### config.mk
export PLATFORM = asap7
export DESIGN_NAME = alu_share_arbiter_flat
export DESIGN_NICKNAME = d
export VERILOG_FILES = /design/src/rtl/alu_share_arbiter_if.sv /design/src/rtl/alu_share_arbiter.sv /design/src/flat_wrapper.sv
export SDC_FILE = /design/constraint.sdc
export NUM_CORES = 1
export LEC_CHECK = 0
export ABC_AREA = 1
export BUFFER_PORTS_ARGS = -buffer_cell BUFx2_ASAP7_75t_R
export CORE_ASPECT_RATIO = 1.1
export CORE_UTILIZATION = 61
export CORNER = TC
export CTS_CLUSTER_SIZE = 8
export DETAILED_ROUTE_END_ITERATION = 16
export PLACE_DENSITY_LB_ADDON = 0.08
export SLEW_MARGIN = 20
export SYNTH_ARGS = -nofsm -noshare
export SYNTH_HDL_FRONTEND = slang
export SYNTH_SLANG_ARGS = --single-unit
### constraint.sdc
# times in ps, capacitances in fF
create_clock -name clk -period 590 [get_ports clk]
set_input_delay 29.5 -clock clk [delete_from_list [all_inputs] [get_ports clk]]
set_output_delay 29.5 -clock clk [all_outputs]
set_load 2 [all_outputs]
### src/rtl/alu_share_arbiter_if.sv
// Request/result bundle for alu_share_arbiter.
// master: the requesters and result consumer side. slave: the arbiter.
interface alu_share_arbiter_if;
   // requester 0 (fetch/branch path)
   logic        req0_valid;
   logic        req0_ready;
   logic [2:0]  req0_op;
   logic [31:0] req0_a;
   logic [31:0] req0_b;
   logic        req0_lock;
   // requester 1 (execute path)
   logic        req1_valid;
   logic        req1_ready;
   logic [2:0]  req1_op;
   logic [31:0] req1_a;
   logic [31:0] req1_b;
   logic        req1_lock;
   // tagged result bus
   logic        res_valid;
   logic        res_id;
   logic [31:0] res_result;
   logic        res_zero;

   modport master (
      output req0_valid, req0_op, req0_a, req0_b, req0_lock,
      output req1_valid, req1_op, req1_a, req1_b, req1_lock,
      input  req0_ready, req1_ready,
      input  res_valid, res_id, res_result, res_zero
   );

   modport slave (
      input  req0_valid, req0_op, req0_a, req0_b, req0_lock,
      input  req1_valid, req1_op, req1_a, req1_b, req1_lock,
      output req0_ready, req1_ready,
      output res_valid, res_id, res_result, res_zero
   );
endinterface

### src/rtl/alu_share_arbiter.sv
// alu_share_arbiter: one 32-bit ALU shared by two requesters.
// Round-robin grant, issue register (stage 1), result register (stage 2),
// single tagged result bus, 1 op/cycle.
// Optional feature macro: ALU_ARB_LOCK_EN (burst lock with MAX_BURST limit).
module alu_share_arbiter #(
   parameter logic PRIO_RESET = 1'b0,
   parameter int   MAX_BURST  = 4
) (
   input logic               clk,
   input logic               reset,
   alu_share_arbiter_if.slave bus
);

   localparam int STAGES = 2;

   // vld_pipe[1] = issue register valid, vld_pipe[2] = result valid
   logic [STAGES:1] vld_pipe;

   logic        last_id;
   logic        gnt0;
   logic        gnt1;
   logic        xfer;
   logic        gnt_id;
   logic        tie_id;

   logic [2:0]  s1_op;
   logic [31:0] s1_a;
   logic [31:0] s1_b;
   logic        s1_id;

   logic [31:0] alu_y;

   logic        res_id;
   logic [31:0] res_result;
   logic        res_zero;

`ifdef ALU_ARB_LOCK_EN
   localparam logic [3:0] MAX_B = 4'(MAX_BURST);

   // consecutive locked transfers by last_id; 0 means no burst in progress
   logic [3:0] burst_cnt;
   logic       gnt_lock;
   logic       hold_last;

   // the last granted requester keeps a tie while its burst is live and under the limit
   always_comb begin
      hold_last = 1'b0;
      if ((last_id ? bus.req1_lock : bus.req0_lock) &&
          (burst_cnt != 4'd0) && (burst_cnt < MAX_B))
         hold_last = 1'b1;
      tie_id   = hold_last ? last_id : ~last_id;
      gnt_lock = gnt_id ? bus.req1_lock : bus.req0_lock;
   end

   // burst counter: grows on repeated locked transfers, clears on switch/unlock/idle
   always_ff @(posedge clk) begin
      if (reset) begin
         burst_cnt <= 4'd0;
      end else if (!xfer || !gnt_lock) begin
         burst_cnt <= 4'd0;
      end else if (gnt_id != last_id) begin
         burst_cnt <= 4'd1;
      end else if (burst_cnt < MAX_B) begin
         burst_cnt <= burst_cnt + 4'd1;
      end
   end
`else
   // lock inputs exist on the bus but play no part in plain round-robin
   logic lock_unused;
   assign lock_unused = bus.req0_lock ^ bus.req1_lock;

   // plain round-robin: the requester that did not go last wins a tie
   always_comb begin
      tie_id = ~last_id;
   end
`endif

   // grant: sole valid wins, ties resolved by tie_id, nothing granted in reset
   always_comb begin
      gnt0 = 1'b0;
      gnt1 = 1'b0;
      if (!reset) begin
         if (bus.req0_valid && bus.req1_valid) begin
            gnt0 = ~tie_id;
            gnt1 = tie_id;
         end else begin
            gnt0 = bus.req0_valid;
            gnt1 = bus.req1_valid;
         end
      end
      xfer   = gnt0 | gnt1;
      gnt_id = gnt1;
   end

   assign bus.req0_ready = gnt0;
   assign bus.req1_ready = gnt1;

   // stage 1: capture the granted op and remember who went last
   always_ff @(posedge clk) begin
      if (reset) begin
         vld_pipe[1] <= 1'b0;
         last_id     <= ~PRIO_RESET;
         s1_op       <= 3'd0;
         s1_a        <= 32'd0;
         s1_b        <= 32'd0;
         s1_id       <= 1'b0;
      end else begin
         vld_pipe[1] <= xfer;
         if (xfer) begin
            last_id <= gnt_id;
            s1_id   <= gnt_id;
            s1_op   <= gnt_id ? bus.req1_op : bus.req0_op;
            s1_a    <= gnt_id ? bus.req1_a  : bus.req0_a;
            s1_b    <= gnt_id ? bus.req1_b  : bus.req0_b;
         end
      end
   end

   // shared ALU on stage-1 contents; all arithmetic wraps mod 2^32
   always_comb begin
      alu_y = 32'd0;
      case (s1_op)
         3'd0: alu_y = s1_a & s1_b;
         3'd1: alu_y = s1_a | s1_b;
         3'd2: alu_y = s1_a[31] ? (~s1_a + 32'd1) : s1_a;   // 0x8000_0000 maps to itself
         3'd3: alu_y = s1_a + s1_b;
         3'd4: alu_y = s1_a - s1_b;
         3'd5: alu_y = s1_a + 32'd1;
         3'd6: alu_y = {31'd0, ($signed(s1_a) < $signed(s1_b))};
         3'd7: alu_y = s1_a;
         default: alu_y = 32'd0;
      endcase
   end

   // stage 2: result register; payload holds while no result is produced
   always_ff @(posedge clk) begin
      if (reset) begin
         vld_pipe[2] <= 1'b0;
         res_id      <= 1'b0;
         res_result  <= 32'd0;
         res_zero    <= 1'b1;
      end else begin
         vld_pipe[2] <= vld_pipe[1];
         if (vld_pipe[1]) begin
            res_id     <= s1_id;
            res_result <= alu_y;
            res_zero   <= (alu_y == 32'd0);
         end
      end
   end

   assign bus.res_valid  = vld_pipe[2];
   assign bus.res_id     = res_id;
   assign bus.res_result = res_result;
   assign bus.res_zero   = res_zero;

endmodule

### src/flat_wrapper.sv
// flat-port wrapper written by rule: the top's interface ports become plain ports
module alu_share_arbiter_flat 
#(
   parameter logic PRIO_RESET = 1'b0,
   parameter int   MAX_BURST  = 4
)
  (clk, reset, bus_req0_valid, bus_req0_op, bus_req0_a, bus_req0_b, bus_req0_lock, bus_req1_valid, bus_req1_op, bus_req1_a, bus_req1_b, bus_req1_lock, bus_req0_ready, bus_req1_ready, bus_res_valid, bus_res_id, bus_res_result, bus_res_zero);
  alu_share_arbiter_if bus_i ();
  input logic clk;
  input logic reset;
  input wire logic [$bits(bus_i.req0_valid)-1:0] bus_req0_valid;
  input wire logic [$bits(bus_i.req0_op)-1:0] bus_req0_op;
  input wire logic [$bits(bus_i.req0_a)-1:0] bus_req0_a;
  input wire logic [$bits(bus_i.req0_b)-1:0] bus_req0_b;
  input wire logic [$bits(bus_i.req0_lock)-1:0] bus_req0_lock;
  input wire logic [$bits(bus_i.req1_valid)-1:0] bus_req1_valid;
  input wire logic [$bits(bus_i.req1_op)-1:0] bus_req1_op;
  input wire logic [$bits(bus_i.req1_a)-1:0] bus_req1_a;
  input wire logic [$bits(bus_i.req1_b)-1:0] bus_req1_b;
  input wire logic [$bits(bus_i.req1_lock)-1:0] bus_req1_lock;
  output wire logic [$bits(bus_i.req0_ready)-1:0] bus_req0_ready;
  output wire logic [$bits(bus_i.req1_ready)-1:0] bus_req1_ready;
  output wire logic [$bits(bus_i.res_valid)-1:0] bus_res_valid;
  output wire logic [$bits(bus_i.res_id)-1:0] bus_res_id;
  output wire logic [$bits(bus_i.res_result)-1:0] bus_res_result;
  output wire logic [$bits(bus_i.res_zero)-1:0] bus_res_zero;
  assign bus_i.req0_valid = bus_req0_valid;
  assign bus_i.req0_op = bus_req0_op;
  assign bus_i.req0_a = bus_req0_a;
  assign bus_i.req0_b = bus_req0_b;
  assign bus_i.req0_lock = bus_req0_lock;
  assign bus_i.req1_valid = bus_req1_valid;
  assign bus_i.req1_op = bus_req1_op;
  assign bus_i.req1_a = bus_req1_a;
  assign bus_i.req1_b = bus_req1_b;
  assign bus_i.req1_lock = bus_req1_lock;
  assign bus_req0_ready = bus_i.req0_ready;
  assign bus_req1_ready = bus_i.req1_ready;
  assign bus_res_valid = bus_i.res_valid;
  assign bus_res_id = bus_i.res_id;
  assign bus_res_result = bus_i.res_result;
  assign bus_res_zero = bus_i.res_zero;
  alu_share_arbiter #(.PRIO_RESET(PRIO_RESET), .MAX_BURST(MAX_BURST)) u_core (.clk(clk), .reset(reset), .bus(bus_i));
endmodule
* Word-level counts from Yosys, hierarchy flattened
Cells that the tools add are included.
** Storage, ports and cells
- Register bits :: 105
- Input port bits :: 140
- Output and inout bits :: 37
- Logic and storage cells :: 39
** Operators by class
- $add $sub $neg :: 4
- Magnitude comparators :: 1
- Equality and inequality tests :: 7
- Mux-type cells :: 9
- Bitwise logic cells :: 5
- Reduce and logical (&&, ||, !) cells :: 3
** Operator list (count)
- case mux 32 bit (8 select lines) :: 1
- 2-to-1 mux 32 bit :: 3
- adder 32 x 1 -> 32 bit (second input constant) :: 2
- adder 32 bit :: 1
- bitwise AND 32 bit :: 1
- zero test 32 bit :: 1
- less-than comparator 32 bit :: 1
- NOT 32 bit :: 1
- OR 32 bit :: 1
- subtractor 32 bit :: 1
- equality test 3 bit (second input constant) :: 4
- equality test 3 x 2 -> 1 bit (second input constant) :: 2
- 2-to-1 mux 1 bit :: 4
- equality test 3 x 1 -> 1 bit (second input constant) :: 1
- zero test 3 bit :: 1
- 2-to-1 mux 3 bit :: 1
- logical AND 1 bit :: 1
- NOT 1 bit :: 1
- OR 1 bit :: 1

* Longest topological paths before layout
Gate-level depths: netlist (run 1).
- Depth after elaboration :: 5
- Gate-level depth with buffers :: 20
- Gate-level depth less buffers :: 19

* Least setup slack after synthesis (run 1)
OpenSTA, ideal clock, no wires.
- Kind :: register -> register
- Start point :: reg u_core.s1_op[1]
- End point :: reg u_core.res_zero, in the netlist u_core.bus.res_zero
- Setup time :: 20.7 ps
- Arrival :: 414.3 ps
- Required time :: 569.3 ps
- Path slack :: 154.9 ps
- Cell stages (with the launch flop) :: 20
- Buffers on the path :: 2
- Period minus slack after synthesis :: 435.1 ps
- Path through :: DFFHQNx1 -> INVx4 -> NOR3x2 -> BUFx12f -> BUFx12f -> NOR2x1 -> XOR2x2 -> NOR2x1 -> NAND2x1 -> NOR2x1 -> NAND2x1 -> AO21x2 -> INVx1 -> OAI21x1 -> AOI21x1 -> NOR2x1 -> NAND2x1 -> NOR2x1 -> NAND3x1 -> OAI21x1
** On the way
- Word-level cells in the longest chain between the ends :: 3
- Elaborated cells between the ends (all ways) :: 10
- Classes of those cells :: eq/ne (7); mux (1); reduce/logical (2)
** RTL lines
- start, declared :: line alu_share_arbiter.sv:26 : logic [2:0] s1_op;
- start signal, assigned :: line alu_share_arbiter.sv:112 : s1_op <= gnt_id ? bus.req1_op : bus.req0_op;
- equality test 3 bit (tied with other cells) :: line alu_share_arbiter.sv:122 : case (s1_op)
- case mux 32 bit (8 select lines) * :: line alu_share_arbiter.sv:122
- zero test 32 bit * :: line alu_share_arbiter.sv:147 : res_zero <= (alu_y == 32'd0);
- end signal, assigned :: line alu_share_arbiter.sv:147
- end, declared :: line alu_share_arbiter.sv:35 : logic res_zero;
Mark *: on every way between the ends. The rest lies on a longest branch, timed or not.
A chain may end at the register's enable or synchronous reset.

* Worst setup path in the final report (run 1)
- Start point :: reg u_core.s1_op[0]
- End point :: reg u_core.res_zero, in the netlist u_core.bus.res_zero
Same word-level chain as after synthesis.

==> key figures, run 1 <==
Run status
  • Status: completed

Clocking
  • CTS Root Buffer Type: BUFx4
  • Clk buf depth: 2
  • Clock latency on the worst-skew pair: 75 ps
  • Clock transition at path regs: 39 ps
  • Post-CTS Setup Inserts: 0
  • CTS Sinks: 105
  • Htree depth: 3
  • CTS tree: built
  • Num CTS Buffers: 9
  • Hold_buf cts: 67
  • Resize count post-CTS: 0

Timing
  • Unrepaired setup endpoints after global routing: no
  • Max Slew Vio Count: 0
  • Final min period: about 510 ps
  • Hold Vio Cnt, Final: 0
  • Rel. slew slack: 0.2899
  • Fmax achieved: 1.952 GHz
  • TNS Setup: 0 ps
  • Slew @ Worst Pin: approximately 230 ps
  • Fin crit share: 0.8685
  • Setup Skew: around 7 ps
  • Final hold slack: 3.139 ps
  • Final setup vio count: 0

Logic synthesis
  • Sequential area share after synthesis: 0.1506
  • Most common cell in the netlist: INVx1
  • Post-synth top cells: 264 x INVx1, 235 x NAND2x1, 212 x NOR2x1, 187 x OA21x2, 172 x AO21x1
  • Share of the synthesized area in compound gates (AO/OA/AOI/OAI): 0.3624
  • Ranking of synthesized cells by area: DFFHQNx1 15%, NAND2x1 10%, OA21x2 9.4%
  • Unique cell type count in the Yosys netlist: 43
  • Syn_nets: 2098
  • Post-synthesis adder-cell area fraction: 0.008747
  • Post-Syn Area: 203.3 um2
  • Largest area contributor in the netlist: DFFHQNx1
  • Main combinational cell family by area after synthesis: compound AO/OA/AOI/OAI gates
  • Avg Cell Area, Syn: 0.1039 um2
  • Main synth FF type: DFFHQNx1
  • Post-synth ARST share: 0
  • Cells after synthesis: between 1500 and 2000
  • FF+latch count, synth: 105
  • Post-synthesis simple-gate area fraction: 0.3136
  • Yosys top cell area share: 0.1506
  • Warnings, synthesis: 1
  • Post-synthesis xor/xnor area fraction: 0.05707

Route
  • Routed len/inst: 2.233 um
  • DR DRC count: 0
  • Vias: 17094
  • Drt first pass iters: 4
  • 1st-iter DRT viols: 363
  • WL final: approximately 5000 um
  • Antenna viol nets, final: 0
  • Vias per inst: 7.520

GRT
  • Largest net degree at the start of global routing: 73
  • First-pass GRT wire length: between 7000 and 8000 um
  • Number of global-route vias before repair: about 15000
  • Overall routing resource usage: 0.1491
  • Grt ovf: 0

Die
  • IO Pins: 177
  • Die width: 19.41 um
  • Row cnt: 70
  • Initial Util: 0.6207
  • Die Area: between 400 and 500 um2
  • Total core area: 327.6 um2
  • Die H: 21.15 um

Power and ir drop
  • Reg power frac: 0.268
  • Pint: 0.5410 mW
  • Peak supply drop: 0.001424 V
  • Combinational share of power: 0.593
  • NetSw: 0.4649 mW
  • Pleak: 189.2 nW
  • Clock power frac: 0.139
  • Pwr Density: between 4000 and 5000 nW/um2
  • Sw frac: 0.4621

Min path
  • WHS Endpoint: u_core.s1_a[0]$_SDFFE_PP0P_
  • Hold path start: bus_req1_a[0]
  • Hold WC Path Type: in -> reg
  • Hold Path Depth: 4

Cells and area
  • Nets@finish: between 2000 and 2500
  • P&R area growth vs syn: 8.676%
  • Fin cells: 2273
  • Share of cells above drive strength 1: 0.3291
  • Ant. Diodes: 0
  • Final instance area: 221.0 um2
  • Layout fillers: 1895

Setup path
  • Crit path largest cell delay: 93 ps
  • Worst Setup SP: u_core.s1_op[0]$_SDFFE_PP0P_
  • Worst EP arrival: roughly 570 ps
  • Setup CP Type: reg -> reg
  • Crit path cell chain: INVx2, NAND3x2, NAND2x1, NAND2x1, NOR2x1, NAND2x1, OAI21x1, AOI21x1, INVx1, AOI21x1, AND2x2, NOR2x1, NOR2x1, NAND2x1, NOR2x1, NAND3x1, OAI21x1
  • Worst R2R Path Depth: 17
  • CP required: 650 ps
  • Critical Path Sink Type: flop
  • Reg2reg end: u_core.bus.res_zero$_SDFFE_PP1P_
  • CP Max Fanout: 16
  • CP Launch Type: flop
  • R2r setup slk: 78 ps
  • Reg-to-Reg Start: u_core.s1_op[0]$_SDFFE_PP0P_
  • Slowest-stage cell, CP: DFFHQNx1

Place
  • HPWL after DPL: 4187 um
  • Cells after DPL: 2178
  • I/O Buffers: 174
  • Final RePlAce weighted congestion: 0.6121
  • Placed inst area: 212.7 um2

Job
  • Total of max-cap violations: 0
[worst max path at each step]
stage                                                  end  slack, ps
after floorplan           u_core.bus.res_zero$_SDFFE_PP1P_        155
after global placement    u_core.bus.res_zero$_SDFFE_PP1P_         88
after detailed placement  u_core.bus.res_zero$_SDFFE_PP1P_         85
after CTS                 u_core.bus.res_zero$_SDFFE_PP1P_         79
after global routing      u_core.bus.res_zero$_SDFFE_PP1P_         54
final                     u_core.bus.res_zero$_SDFFE_PP1P_         78
[state kept, by name (all words and copies together) (netlist names), 3 cells and up]
name and count:
u_core.s1_b 32, u_core.bus.res_result 32, u_core.s1_op 3, u_core.s1_a 32
[cell type report]
type	instances	area (um2)	area share
multi-input cells	1461	150.9	0.6827
repair buffers	278	20.69	0.09362
inverters	273	12.19	0.05516
clock inverters	6	1.196	0.005410
well taps	140	4.082	0.01847
flip-flops and latches	105	30.62	0.1385
clock buffers	10	1.356	0.006136
[worst max-delay path, delay by kind of cell, from the launching register on]
kind / cells / cell delay, ps
buffers and inverters: 2 / 40
and+or+nand+nor: 11 / 275
AOI/OAI and AO/OA: 4 / 81
DFF: 1 / 93
[logic make-up after synthesis]
family / Yosys count
adders and majority gates: 13
buffers and inverters: 391
xor gates and xnor gates: 72
AOI/OAI and AO/OA: 690
and+or+nand+nor: 686
DFF: 105
[layout by cell type, fill, tap and decap left out, drive strengths merged]
cell       n
AND2      80
NOR2     217
AOI211     1
OR3        6
OR4        2
FA         1
AO221     12
XOR2      66
CKINVDC    2
AO22       1
AO21     173
BUF      288
AO32       5
AO211      1
AOI21    140
DFFHQN   105
OAI22      1
AOI22      2
MAJ       12
INV      277
AOI221     4
NOR3       9
NAND2    242
OAI21    137
XNOR2      6
OR2        6
OA211     26
AND5       1
AND4       3
AND3      92
NAND3     28
OA21     187
[layer usage]
metal | track usage | vias up | routed length (um)
M7 | 0 | - | 0
M6 | 0 | 0 | 0
M5 | 0.02993 | 0 | 117
M4 | 0.04665 | 88 | 750
M3 | 0.2711 | 1270 | 2239
M2 | 0.3806 | 8996 | 1968
M1 | - | 6740 | -
[through the flow]
step | utilization | worst slack (ps) | power (mW)
detailed placement | 0.6492 | 84.50 | 0.8611
floorplan | - | 154.9 | 0.7868
finish | 0.6745 | 77.59 | 1.006
CTS | 0.6719 | 78.90 | 1.001
global placement | 0.6492 | 87.76 | 0.8551
global route | 0.6745 | 53.55 | 1.041
[power by group through the flow]
stage	clock network (mW)	logic (mW)	registers (mW)
floorplan	0	0.529	0.257
global placement	0	0.578	0.277
detailed placement	0	0.583	0.278
CTS	0.141	0.591	0.269
global route	0.148	0.622	0.271
finish	0.140	0.597	0.269
Note: power is estimated with default switching activity, not from simulation.
==> run 2, diff against run 1 <==
- CORE_UTILIZATION: 61 -> 56
- GPL_TIMING_DRIVEN: unset -> 0
- REMOVE_ABC_BUFFERS: unset -> 1
==> run 2 against run 1 <==
- via count is 1.1% higher
- hold slack improved by 1.6 ps
- first-iteration DRC count is 6.1% higher
- cell count is 0.22% higher
- non-clock buffer count decreased by 2
==> key figures, run 2 (synthesis results as in run 1) <==
Place
  • Place WS: -36.31 ps
  • I/O Buffers: approximately 170
  • HPWL after DPL: 4373 um
  • Final RePlAce weighted congestion: 0.6584

Clocking
  • Htree depth: 3
  • CTS Sinks: 105
  • Clock latency on the worst-skew pair: 73 ps
  • Clock transition at path regs: between 30 and 40 ps
  • Clk buf depth: 2
  • Num CTS Buffers: 9
  • CTS Root Buffer Type: BUFx4
  • CTS tree: built

Setup path
  • CP Launch Type: flop
  • Worst EP arrival: 626 ps
  • Reg-to-Reg Start: u_core.s1_op[2]$_SDFFE_PP0P_
  • CP required: approximately 650 ps
  • Critical Path Sink Type: flop
  • Setup CP Type: reg -> reg
  • Crit path to: u_core.bus.res_zero$_SDFFE_PP1P_
  • Reg2reg end: u_core.bus.res_zero$_SDFFE_PP1P_
  • R2r setup slk: approximately 23 ps
  • Worst Setup SP: u_core.s1_op[2]$_SDFFE_PP0P_
  • CP Max Fanout: 12
  • Worst R2R Path Depth: 17

Route
  • DR DRC count: 0
  • Vias: 17283
  • Antenna viol nets, final: 0
  • WL final: 5330 um
  • Vias per inst: 7.587
  • Drt first pass iters: 5
  • Routed len/inst: 2.340 um
  • 1st-iter DRT viols: 385

GRT
  • Grt ovf: 0
  • Global routing's busiest layer: M2
  • M2 usage: 0.3518
  • Largest net degree at the start of global routing: 46
  • M3 track demand over resource: 0.2894
  • First-pass GRT wire length: 8074 um
  • Number of global-route vias before repair: ~15000
  • Overall routing resource usage: 0.1429
  • M4 Track Usage GR: 0.02993

Timing
  • Slew @ Worst Pin: approximately 240 ps
  • Final setup vio count: 0
  • Worst Slack Setup Final: 23.21 ps
  • Final min period: 566.8 ps
  • Unrepaired setup endpoints after global routing: no
  • Setup Skew: 6.885 ps
  • Max Slew Vio Count: 0
  • Fin crit share: 0.9607
  • Fmax achieved: 1.764 GHz
  • Rel. slew slack: 0.2500
  • Hold Vio Cnt, Final: 0

Cells and area
  • Commonest non-fill, non-tap cell in the layout: INVx1
  • Final core utilization: 0.6288
  • Layout fillers: 2172
  • Nets@finish: 2268
  • Regs by FF count: u_core.bus.res_result (32), u_core.s1_a (32), u_core.s1_b (32)
  • Most frequent cells in the layout: 257 x INVx1, 245 x BUFx2, 234 x NAND2x1, 212 x NOR2x1, 187 x OA21x2
  • P&R area growth vs syn: 10.26%
  • Reg area: between 30 and 40 um2
  • Share of cells above drive strength 1: 0.3307
  • Footprint of the multi-input gates: about 150 um2
  • Ant. Diodes: 0

Power and ir drop
  • Pwr Density: approximately 4500 nW/um2
  • Pleak: 195.9 nW
  • Peak supply drop: 0.001932 V

Die
  • Die H: approximately 22 um
  • IO Pins: roughly 180
  • Die width: between 20 and 25 um
  • Total core area: 356.6 um2
  • Die Area: 443.4 um2
  • Row cnt: 73
  • Initial Util: 0.5703

Job
  • Total of max-cap violations: 0

Run status
  • Status: completed

Min path
  • Hold Path Depth: 4
  • Hold WC Path Type: in -> reg
-- run 2: cell types whose count changed in the layout (fill, tap and decap cells not counted), sizes merged --
cell / previous run / this run
INV: 277 / 275
NAND3: 28 / 29
-- run 2: stage by stage --
| step | hold slack, ps | power [mW] | instance area [um2] | cells | TNS [ps] |
|---|---|---|---|---|---|
| after global routing | 0.8005 | 1.041 | 224.2 | 2278 | 0 |
| final | 4.763 | 1.009 | 224.2 | 2278 | 0 |
| after floorplan | 25.00 | 0.7716 | 193.6 | 1839 | -12283 |
| after global placement | 52.62 | 0.8658 | 210.6 | 2159 | -28001 |
| after detailed placement | 56.06 | 0.8775 | 216.6 | 2190 | -36.31 |
| after CTS | 0.6337 | 1.004 | 223.7 | 2274 | 0 |
-- run 2: final cells by class --
| cell class | count | area share |
|---|---|---|
| Timing Repair Buffer | 276 | 0.1061 |
| Inverter | 273 | 0.05469 |
| Multi-Input combinational cell | 1462 | 0.6739 |
| Tap cell | 146 | 0.01899 |
| Sequential cell | 105 | 0.1366 |
| Clock inverter | 4 | 0.003512 |
| Clock buffer | 12 | 0.006243 |
-- run 2: worst min-delay path by stage --
stage | startpoint | slack (ps) | end
after floorplan | reset | 25 | u_core.bus.res_valid$_SDFF_PP0_
after global placement | reset | 53 | u_core.bus.res_valid$_SDFF_PP0_
after detailed placement | reset | 56 | u_core.bus.res_valid$_SDFF_PP0_
after CTS | bus_req0_b[31] | 0.6 | u_core.s1_b[31]$_SDFFE_PP0P_
after global routing | bus_req0_a[28] | 0.8 | u_core.s1_a[28]$_SDFFE_PP0P_
final | bus_req1_b[19] | 5 | u_core.s1_b[19]$_SDFFE_PP0P_
-- run 2: worst max-delay path: stages, from the launching register on --
cell	delay [ps]
DFFHQNx1	112
INVx4	38
NAND3x2	57
NAND2x1	34
NAND2x1	40
NOR2x1	34
NAND2x1	25
OAI21x1	22
AOI21x1	28
INVx1	16
AOI21x1	20
AND2x2	25
NOR2x1	12
NOR2x1	19
NAND2x1	14
NOR2x1	15
NAND3x1	12
OAI21x1	13
-- run 2: metal layers --
metal / share of wire / routed length [um]
M5: 0.017 / 89
M6: 0.00094 / 5
M7: 0 / 0
M3: 0.48 / 2541
M2: 0.39 / 2085
M4: 0.11 / 608
-- run 2: what timing repair did --
item,CTS,global route
pin swaps,0,2
gates cloned,0,1
hold endpoints to repair,66,2
gates resized for setup,2,3
hold buffers,68,2
setup buffers,0,1
endpoints found under the setup margin,1,1
-- run 2: report_power, final --
part           switching [mW]  internal (mW)
clock                  0.0770         0.0475
combinational           0.355          0.259
sequential             0.0332          0.237
total                   0.466          0.543
==> run 3, diff against run 2 <==
- ABC_AREA: 1 -> 0
==> run 3 against run 2 <==
- sequential share of layout area rose by 0.53 points
- critical path depth fell by 3
- combinational power fell by 12%
- hold slack got worse by 0.54 ps
- setup slack got worse by 15 ps
- fmax fell by 2.6%
- clock-buffer cell count rose by 1
- first-iteration DRC count rose by 33%
- cell area fell by 3.3%
- non-clock buffer count rose by 23
- cell count fell by 12%
- critical path type unchanged
- largest cell class unchanged
- largest power group unchanged
==> key figures, run 3 <==
Timing
  • Fmax achieved: 1.719 GHz
  • Fin crit share: 0.9860
  • Slew @ Worst Pin: 227.4 ps
  • Max Slew Vio Count: 0
  • Rel. slew slack: 0.2895
  • Final setup vio count: 0
  • Final min period: 581.7 ps
  • Final hold slack: 4.226 ps
  • Setup Skew: 6.585 ps
  • Unrepaired setup endpoints after global routing: no
  • Hold Vio Cnt, Final: 0

Die
  • IO Pins: about 180
  • Row cnt: 72
  • Total core area: 344.3 um2
  • Die width: 19.77 um
  • Die Area: 425.9 um2
  • Die H: 21.54 um
  • Initial Util: 0.5647

Power and ir drop
  • Total power: 0.9779 mW
  • Pleak: 200.8 nW
  • Peak supply drop: 0.002056 V
  • Pwr Density: approximately 4500 nW/um2

Logic synthesis
  • Unique cell type count in the Yosys netlist: just under 50
  • Post-synth top cells: 178 x AO21x1, 176 x AND2x2, 138 x NAND2x1, 130 x BUFx2, 125 x OA211x2
  • Largest area contributor in the netlist: DFFHQNx1
  • Post-Syn Area: 194.5 um2
  • Ranking of synthesized cells by area: DFFHQNx1 16%, AO21x1 8.0%, XNOR2x2 8.0%
  • Post-synth ARST share: 0
  • Yosys top cell area share: 0.1575
  • Sequential area share after synthesis: 0.1575
  • Main synth FF type: DFFHQNx1
  • Most common cell in the netlist: AO21x1
  • FF+latch count, synth: between 100 and 150
  • Avg Cell Area, Syn: 0.1139 um2
  • Cells after synthesis: roughly 1700
  • Warnings, synthesis: 1

Route
  • Drt first pass iters: 5
  • WL final: 5393 um
  • Vias per inst: 8.466
  • Vias: 17058
  • 1st-iter DRT viols: 511
  • Antenna viol nets, final: 0
  • DR DRC count: 0
  • Routed len/inst: 2.676 um

Clocking
  • Clk buf depth: 2
  • Clock transition at path regs: 35 ps
  • Htree depth: 3
  • CTS Sinks: between 100 and 150
  • CTS tree: built
  • CTS Root Buffer Type: BUFx4
  • Clock latency on the worst-skew pair: 74 ps
  • Num CTS Buffers: 9

Cells and area
  • Commonest non-fill, non-tap cell in the layout: BUFx2
  • Layout fillers: 1937
  • P&R area growth vs syn: 11.49%
  • Most frequent cells in the layout: 256 x BUFx2, 177 x AO21x1, 176 x AND2x2, 137 x NAND2x1, 125 x OA211x2
  • Reg area: around 31 um2
  • Ant. Diodes: 0
  • Footprint of the multi-input gates: 146.9 um2
  • Regs by FF count: u_core.bus.res_result (32), u_core.s1_a (32), u_core.s1_b (32)
  • Nets@finish: approximately 2000
  • Share of cells above drive strength 1: 0.5115

GRT
  • Grt ovf: 0
  • Largest net degree at the start of global routing: 70
  • First-pass GRT wire length: 8019 um
  • Overall routing resource usage: 0.1492
  • Number of global-route vias before repair: roughly 15000

Place
  • HPWL after DPL: 3956 um
  • I/O Buffers: 174
  • Final RePlAce weighted congestion: about 0.64

Setup path
  • Critical Path Sink Type: flop
  • Most common cell on crit path: AND4x1
  • Reg2reg end: u_core.bus.res_zero$_SDFFE_PP1P_
  • Crit path cell chain: INVx1, AND2x2, FAx1, MAJx2, OA211x2, OA211x2, AOI211x1, NOR2x1, OR5x1, NOR3x1, AND4x1, AND4x1, AND4x1, AO31x2
  • CP Max Fanout: 6
  • CP top delay family: simple AND/OR/NAND/NOR gates
  • CP required: 651 ps
  • CP Launch Type: flop
  • Setup CP Type: reg -> reg
  • Worst R2R Path Depth: 14
  • WP buf/inv: 1
  • Crit path largest cell delay: 80 ps
  • Slowest-stage cell, CP: DFFHQNx1
  • R2r setup slk: 8 ps
  • Reg-to-Reg Start: u_core.s1_b[0]$_SDFFE_PP0P_
  • Worst EP arrival: 643 ps

Min path
  • WHS Endpoint: u_core.s1_b[14]$_SDFFE_PP0P_
  • Hold path start: bus_req1_b[14]
  • Hold Path Depth: 4
  • Hold WC Path Type: in -> reg

Job
  • Total of max-cap violations: 0

Run status
  • Status: completed
[run 3: area by class of cell]
type	count	area share
flip-flops and latches	105	0.1418
well taps	144	0.01937
clock buffers	13	0.009752
inverters	122	0.02509
multi-input cells	1329	0.6777
clock inverters	3	0.003699
repair buffers	299	0.1225
[run 3: how the worst max path moves through the flow]
| stage | start | to | slack, ps | cells past startpoint |
|---|---|---|---|---|
| after global routing | u_core.s1_b[0]$_SDFFE_PP0P_ | u_core.bus.res_zero$_SDFFE_PP1P_ | 0.1 | 14 |
| after CTS | u_core.s1_a[1]$_SDFFE_PP0P_ | u_core.bus.res_zero$_SDFFE_PP1P_ | 4 | 12 |
| after floorplan | reset | u_core.s1_a[13]$_SDFFE_PP0P_ | -271 | 7 |
| final | u_core.s1_b[0]$_SDFFE_PP0P_ | u_core.bus.res_zero$_SDFFE_PP1P_ | 8 | 14 |
| after detailed placement | u_core.s1_op[2]$_SDFFE_PP0P_ | u_core.bus.res_zero$_SDFFE_PP1P_ | -111 | 12 |
| after global placement | reset | u_core.s1_a[13]$_SDFFE_PP0P_ | -498 | 8 |
[run 3: timing repair]
item                                    CTS  global route
pin swaps                                 1             1
hold endpoints to repair                 76             7
hold buffers                             75             7
resized for setup                         9             3
endpoints found under the setup margin   20             2
setup buffers                             5            16
cloned                                    1             0
[run 3: per-layer routing]
layer  global-route usage  wire length (um)
M3                 0.3106              2648
M2                 0.3455              1966
M4                0.03843               645
M5                0.02732               132
M6                      0                 0
M7                      0                 0
[run 3: logic make-up after synthesis]
group                      synth area share
AOI/OAI and AO/OA                    0.3231
xor gates and xnor gates            0.09492
adders and majority gates           0.04221
buffers and inverters               0.08833
DFF                                  0.1575
and+or+nand+nor                      0.2940
[run 3: report_power, final]
group	switching, mW	total (mW)	internal, mW
combinational	0.260	0.544	0.284
sequential	0.0402	0.275	0.235
clock	0.0829	0.159	0.0758
[run 3: tightest hold or removal path, delay by kind of cell]
| kind | cells | cell delay, ps |
|---|---|---|
| buffers and inverters | 2 | 32 |
| AO/OA/AOI/OAI | 1 | 18 |
| AND/OR/NAND/NOR | 1 | 18 |
[run 3: per-stage QoR]
step	utilization	instance area [um2]	setup WS, ps	TNS, ps	cells
detailed placement	0.5962	205.3	-111.3	-632.8	1895
global route	0.6296	216.8	0.1227	0	2015
global placement	0.5794	199.5	-497.5	-39476	1873
floorplan	-	182.6	-270.9	-17063	1555
CTS	0.6233	214.6	4.103	0	1992
finish	0.6296	216.8	8.256	0	2015
